<file path="config.mk">
export PLATFORM = ihp-sg13g2
export DESIGN_NAME = thor2025_regfile_wb_arb
export DESIGN_NICKNAME = d
export VERILOG_FILES = /design/src/rtl/thor2025_wb_pkg.sv /design/src/rtl/thor2025_wb_fifo.sv /design/src/rtl/thor2025_regfile_wb_arb.sv
export SDC_FILE = /design/constraint.sdc
export NUM_CORES = 2
export LEC_CHECK = 0
export ABC_CLOCK_PERIOD_IN_PS = 5350
export BUFFER_PORTS_ARGS = -buffer_cell sg13g2_buf_2
export CORE_MARGIN = 20
export CORE_UTILIZATION = 61
export CTS_CLUSTER_DIAMETER = 200
export DETAILED_ROUTE_END_ITERATION = 7
export GPL_TIMING_DRIVEN = 0
export PLACE_DENSITY = 0.85
export SLEW_MARGIN = 20
export SYNTH_ARGS = -nofsm -noshare
export SYNTH_HDL_FRONTEND = slang
export SYNTH_HIERARCHICAL = 1
export SYNTH_SLANG_ARGS = --single-unit
export TNS_END_PERCENT = 50
</file>
<file path="constraint.sdc">
create_clock -name clk -period 5.35 [get_ports clk]
set_input_delay 0.2675 -clock clk [delete_from_list [all_inputs] [get_ports clk]]
set_output_delay 0.2675 -clock clk [all_outputs]
set_load 0.03 [all_outputs]
</file>
<file path="src/rtl/thor2025_wb_pkg.sv">
// Shared types and helpers for the register-file writeback arbiter.
// A result carries its target register, byte enables and data.
package thor2025_wb_pkg;

    localparam int NWPORTS = 3;
    localparam int WB_WID  = 64;
    localparam int WB_RBIT = 11;

    typedef struct packed {
        logic [WB_RBIT:0]  tag;
        logic [7:0]        we;
        logic [WB_WID-1:0] data;
    } wb_result_t;

    // Source index visited at scan position off when the scan starts at base.
    function automatic int rot_idx(input int base, input int off, input int n);
        return (base + off) % n;
    endfunction

endpackage

</file>
<file path="src/rtl/thor2025_wb_fifo.sv">
// Per-source result FIFO with a registered count; the head is readable in the
// cycle after the push, with no bypass from the input.
module thor2025_wb_fifo #(
    parameter int W     = 84,
    parameter int DEPTH = 2
) (
    input  logic         clk,
    input  logic         rst,
    input  logic         push,
    input  logic [W-1:0] wdata,
    input  logic         pop,
    output logic [W-1:0] head,
    output logic         full,
    output logic         empty
);

    localparam int PW = (DEPTH > 1) ? $clog2(DEPTH) : 1;
    localparam int CW = $clog2(DEPTH + 1);

    logic [W-1:0]  mem [DEPTH];
    logic [PW-1:0] wr_ptr_reg;
    logic [PW-1:0] rd_ptr_reg;
    logic [CW-1:0] count_reg;
    logic          do_push;
    logic          do_pop;

    // Explicit wrap so DEPTH need not be a power of two.
    function automatic logic [PW-1:0] ptr_inc(input logic [PW-1:0] p);
        return (p == PW'(DEPTH - 1)) ? '0 : p + 1'b1;
    endfunction

    assign full    = (count_reg == CW'(DEPTH));
    assign empty   = (count_reg == '0);
    assign head    = mem[rd_ptr_reg];
    assign do_push = push && !full;
    assign do_pop  = pop && !empty;

    always_ff @(posedge clk) begin
        if (!rst) begin
            wr_ptr_reg <= '0;
            rd_ptr_reg <= '0;
            count_reg  <= '0;
        end else begin
            if (do_push) wr_ptr_reg <= ptr_inc(wr_ptr_reg);
            if (do_pop)  rd_ptr_reg <= ptr_inc(rd_ptr_reg);
            case ({do_push, do_pop})
                2'b10:   count_reg <= count_reg + 1'b1;
                2'b01:   count_reg <= count_reg - 1'b1;
                default: count_reg <= count_reg;
            endcase
        end
    end

    always_ff @(posedge clk) begin
        if (do_push) mem[wr_ptr_reg] <= wdata;
    end

endmodule

</file>
<file path="src/rtl/thor2025_regfile_wb_arb.sv">
// Writeback arbiter: buffers results from NSRC units and issues up to three
// results with distinct target registers per cycle to the register file.
module thor2025_regfile_wb_arb
    import thor2025_wb_pkg::*;
#(
    parameter int NSRC  = 6,
    parameter int WID   = WB_WID,
    parameter int RBIT  = WB_RBIT,
    parameter int DEPTH = 2
) (
    input  logic                      clk,
    input  logic                      rst,
    input  logic [NSRC-1:0]           src_valid,
    output logic [NSRC-1:0]           src_ready,
    input  logic [NSRC-1:0][RBIT:0]   src_tag,
    input  logic [NSRC-1:0][7:0]      src_we,
    input  logic [NSRC-1:0][WID-1:0]  src_data,
    output logic                      wr0,
    output logic                      wr1,
    output logic                      wr2,
    output logic [7:0]                we0,
    output logic [7:0]                we1,
    output logic [7:0]                we2,
    output logic [RBIT:0]             wa0,
    output logic [RBIT:0]             wa1,
    output logic [RBIT:0]             wa2,
    output logic [WID-1:0]            i0,
    output logic [WID-1:0]            i1,
    output logic [WID-1:0]            i2
);

    localparam int SW = (NSRC > 1) ? $clog2(NSRC) : 1;
    localparam int RW = $bits(wb_result_t);

    logic [NSRC-1:0]              full;
    logic [NSRC-1:0]              empty;
    logic [NSRC-1:0]              push;
    logic [NSRC-1:0]              pop;
    wb_result_t [NSRC-1:0]        head;
    wb_result_t [NWPORTS-1:0]     grant_res;
    logic [NWPORTS-1:0]           grant_vld;
    logic [1:0]                   ngrant;
    logic [SW-1:0]                last_idx;
    logic [SW-1:0]                rr_ptr_reg;
    logic [SW-1:0]                rr_ptr_next;

    assign src_ready = rst ? ~full : '0;
    assign push      = src_valid & src_ready;

    for (genvar gi = 0; gi < NSRC; gi++) begin : g_src
        wb_result_t in_res;
        assign in_res = '{tag: src_tag[gi], we: src_we[gi], data: src_data[gi]};

        thor2025_wb_fifo #(.W(RW), .DEPTH(DEPTH)) u_fifo (
            .clk   (clk),
            .rst   (rst),
            .push  (push[gi]),
            .wdata (in_res),
            .pop   (pop[gi]),
            .head  (head[gi]),
            .full  (full[gi]),
            .empty (empty[gi])
        );
    end

    // Rotating scan; a head whose tag matches an earlier grant waits a cycle,
    // which also keeps same-source order since only heads are considered.
    always_comb begin
        logic [SW-1:0] idx;
        logic          clash;
        idx       = '0;
        clash     = 1'b0;
        pop       = '0;
        grant_vld = '0;
        grant_res = '0;
        ngrant    = '0;
        last_idx  = rr_ptr_reg;
        for (int i = 0; i < NSRC; i++) begin
            idx   = SW'(rot_idx(int'(rr_ptr_reg), i, NSRC));
            clash = 1'b0;
            for (int j = 0; j < NWPORTS; j++) begin
                if (grant_vld[j] && grant_res[j].tag == head[idx].tag) clash = 1'b1;
            end
            if (!empty[idx] && !clash && ngrant != 2'(NWPORTS)) begin
                pop[idx]          = 1'b1;
                grant_vld[ngrant] = 1'b1;
                grant_res[ngrant] = head[idx];
                ngrant            = ngrant + 2'd1;
                last_idx          = idx;
            end
        end
    end

    always_comb begin
        rr_ptr_next = rr_ptr_reg;
        if (ngrant != '0) begin
            rr_ptr_next = (last_idx == SW'(NSRC - 1)) ? '0 : last_idx + 1'b1;
        end
    end

    always_ff @(posedge clk) begin
        if (!rst) rr_ptr_reg <= '0;
        else      rr_ptr_reg <= rr_ptr_next;
    end

    logic           wr_reg [NWPORTS];
    logic [7:0]     we_reg [NWPORTS];
    logic [RBIT:0]  wa_reg [NWPORTS];
    logic [WID-1:0] i_reg  [NWPORTS];

    // Address/data/enables hold while the strobe is low.
    for (genvar gi = 0; gi < NWPORTS; gi++) begin : g_port
        always_ff @(posedge clk) begin
            if (!rst) begin
                wr_reg[gi] <= 1'b0;
                we_reg[gi] <= '0;
                wa_reg[gi] <= '0;
                i_reg[gi]  <= '0;
            end else begin
                wr_reg[gi] <= grant_vld[gi];
                if (grant_vld[gi]) begin
                    we_reg[gi] <= grant_res[gi].we;
                    wa_reg[gi] <= grant_res[gi].tag;
                    i_reg[gi]  <= grant_res[gi].data;
                end
            end
        end
    end

    assign wr0 = wr_reg[0];
    assign wr1 = wr_reg[1];
    assign wr2 = wr_reg[2];
    assign we0 = we_reg[0];
    assign we1 = we_reg[1];
    assign we2 = we_reg[2];
    assign wa0 = wa_reg[0];
    assign wa1 = wa_reg[1];
    assign wa2 = wa_reg[2];
    assign i0  = i_reg[0];
    assign i1  = i_reg[1];
    assign i2  = i_reg[2];

endmodule
</file>
==> results.sh <==
export IMPL_status="finished, violations left"
export IMPL_violations="DRC, fanout limit, setup timing"
export IMPL_layout_commonest_cell="mux2_1"
export IMPL_grt_overflow=0
export IMPL_cts_made_buffers=211
export IMPL_metal2_length_um=251000
export IMPL_final_area_um2=207000
export IMPL_metal4_length_um=177000
export IMPL_setup_tns_final_ns=-141.62
export IMPL_most_common_layout_cells="1991 x mux2_1, 1421 x buf_1, 1296 x tiehi"
export IMPL_initial_core_util=0.618
export IMPL_htreeDepth=5
export IMPL_synth_cell_area_um2=161000
export IMPL_insertion_delay_ns=0.68
export IMPL_cts_buffer_depth=4
export IMPL_drt_iter0_markers=21900
export IMPL_seq_area_frac_synth=0.396
export IMPL_rows=134
export IMPL_hpwl_um=507000
export IMPL_largest_reg_flops=1008
export IMPL_postPlaceCellArea_um2=182000
export IMPL_root_buffer="buf_16"
export IMPL_rrSetupSlack_ns=-0.89
export IMPL_clock_sinks=1296
export IMPL_grt_pass1_vias=93500
export IMPL_r2r_end="g_src[5].u_fifo/count_reg[1]$_SDFFE_PN0P_"
export IMPL_setup_ws_ns=-0.892
export IMPL_cp_required_ns=5.67
export IMPL_num_nets_final=13100
export IMPL_clk_pin_slew_ns=0.03
export IMPL_final_hold_violation_count=0
export IMPL_worstPathArrival_ns=6.57
export IMPL_hold_path_class="input port to flip-flop"
export IMPL_core_area_um2=260000
export IMPL_dp_cells=11600
export IMPL_drv_fanout=5
export IMPL_synth_warnings=9
export IMPL_cp_slowest_stage_delay_ns=0.29
export IMPL_die_area_um2=306000
export IMPL_wirelength_um=742000
export IMPL_vias_per_cell=8.68
export IMPL_crit_type="flip-flop to flip-flop"
export IMPL_synth_top_area_frac=0.396
export IMPL_synth_area_leader_cell="dfrbpq_1"
export IMPL_relSlewSlack=0.581
export IMPL_finalCritPeriodShare=1.17
export IMPL_setup_viol=282
export IMPL_antenna_found_initial=16
export IMPL_firstDrtPassIters=8
export IMPL_drv_slew=0
export IMPL_syn_area_per_cell_um2=18.2
export IMPL_drive_above_1_share=0.148
export IMPL_worstHoldStart="src_we[12]"
export IMPL_gp_congestion=0.718
export IMPL_hold_depth=2
export IMPL_drc_errors=819
export IMPL_rr_worst_depth=46
export IMPL_fin_cells=12600
export IMPL_via_count=110000
export IMPL_pre_cts_slack_ns=-3.63
export IMPL_wl_metal3_um=262000
export IMPL_cp_end_kind="flip-flop"
export IMPL_final_min_clock_period_ns=6.24
export IMPL_cp_max_fo=8
export IMPL_fill_cells=8466
export IMPL_synth_cells=8842
export IMPL_cts_tree="built"
export IMPL_fin_skew_ns=0.209
export IMPL_drv_cap=0
export IMPL_wire_per_inst_um=58.8
export IMPL_io_buffers=772
export IMPL_grt_max_degree=17
export IMPL_syn_to_final_growth_pct=28.9
export IMPL_cpMaxStageDelayCell="nand4_1"
export IMPL_synth_seq_cells=1296
export IMPL_grt_pass1_wl_um=927000
export IMPL_tap_cells=0
export IMPL_fmax_mhz=160
export IMPL_io_pins=773
export IMPL_startpoint_type="flip-flop"
export IMPL_synth_area_top_cells="dfrbpq_1 40%, mux2_1 23%, mux4_1 6.3%, a21oi_1 4.1%, nor2_1 3.4%"
export IMPL_synthFlopType="dfrbpq_1"
export IMPL_hold_end="g_src[1].u_fifo/mem[0][68]$_DFFE_PP_"
export IMPL_ys_types=42
export IMPL_worst_pin_slew_ns=1.05
export IMPL_antenna_left=0
export IMPL_die_y_um=553
export IMPL_rsz0062_at_grt="yes"
export IMPL_r2r_start="g_src[1].u_fifo/count_reg[0]$_SDFFE_PN0P_"
export IMPL_track_usage=0.282
export IMPL_fp_dieW_um=553
metal layers:
metal | share of wire | up-vias | global-route usage
Metal4 | 0.24 | 5379 | 0.160
Metal3 | 0.35 | 15800 | 0.399
Metal1 | - | 39800 | -
Metal5 | 0.071 | - | 0.0347
Metal2 | 0.34 | 48700 | 0.561
worst max-delay path, delay by kind of cell (launching register included):
kind / cells / cell delay [ns]
multiplexers: 1 / 0.20
AND/OR/NAND/NOR: 15 / 2.52
flip-flops: 1 / 0.20
buffers and inverters: 22 / 2.08
AO/OA/AOI/OAI: 8 / 0.94
cell type report:
cell class / count / area [µm²] / share of cell area
inverters: 106 / 595 / 0.00288
clock buffers: 213 / 9660 / 0.0467
flip-flops and latches: 1296 / 63500 / 0.307
tie cells: 1296 / 9410 / 0.0454
diodes: 14 / 76.2 / 0.000368
multi-input cells: 6396 / 86300 / 0.417
repair buffers: 2339 / 26100 / 0.126
plain buffers: 970 / 11300 / 0.0547
synth_stat cells (26+ instances only):
cell type and instances:
and2_1 283, nor2_1 759, buf_4 74, nor2_2 73
nand3_1 93, buf_8 130, or2_1 26, mux2_1 2034
o21ai_1 501, buf_2 148, nand4_1 49, mux4_1 266
a21oi_1 724, nand2_1 456, xnor2_1 32, nor4_1 38
a22oi_1 238, a221oi_1 368, a21o_1 42, inv_1 100
nor3_1 139, nand2b_1 58, dfrbpq_1 1296, nor2b_1 90
buf_1 679
worst max-delay path by stage:
stage	start	to	slack, ns	depth (start not counted)
floorplan	flip-flop	flip-flop	0.77	37
global route	g_src[1].u_fifo/count_reg[0]$_SDFFE_PN0P_	g_src[5].u_fifo/rd_ptr_reg$_SDFFE_PN0P_	-0.75	45
CTS	rr_ptr_reg[2]$_SDFFE_PN0P_	g_src[5].u_fifo/count_reg[0]$_SDFFE_PN0P_	-0.04	47
finish	g_src[1].u_fifo/count_reg[0]$_SDFFE_PN0P_	g_src[5].u_fifo/count_reg[1]$_SDFFE_PN0P_	-0.89	46
detailed placement	rr_ptr_reg[2]$_SDFFE_PN0P_	g_src[5].u_fifo/rd_ptr_reg$_SDFFE_PN0P_	-3.63	50
global placement	flip-flop	g_src[0].u_fifo/rd_ptr_reg$_SDFFE_PN0P_	-0.65	39
repair_timing:
| action | CTS | global route |
|---|---|---|
| hold endpoints to repair | 991 | 5 |
| setup buffers | 174 | 182 |
| gates resized for setup | 517 | 289 |
| setup endpoints to repair | 282 | 276 |
| pin swaps | 95 | 132 |
| hold buffers | 501 | 3 |
logic make-up (layout without fill, tap and decap cells):
| logic type | count (synthesis) | in the layout | synth area share |
|---|---|---|---|
| simple gates | 2167 | 2167 | 0.114 |
| xor+xnor | 51 | 51 | 0.00461 |
| other cells | 7 | 1310 | 0.000317 |
| compound gates | 1878 | 1878 | 0.122 |
| mux | 2300 | 2300 | 0.293 |
| buf+inv | 1143 | 3628 | 0.0702 |
| flops | 1296 | 1296 | 0.396 |
through the flow:
step / utilization / hold WS (ns)
floorplan: - / 0.299
global placement: 0.681 / 0.287
detailed placement: 0.701 / 0.293
CTS: 0.784 / 0.000549
global route: 0.797 / -0.0630
finish: 0.797 / 0.0586
Power is left out: the tool's default activity adds up to more than one toggle a clock period on the data nets, which glitch-free logic cannot reach.
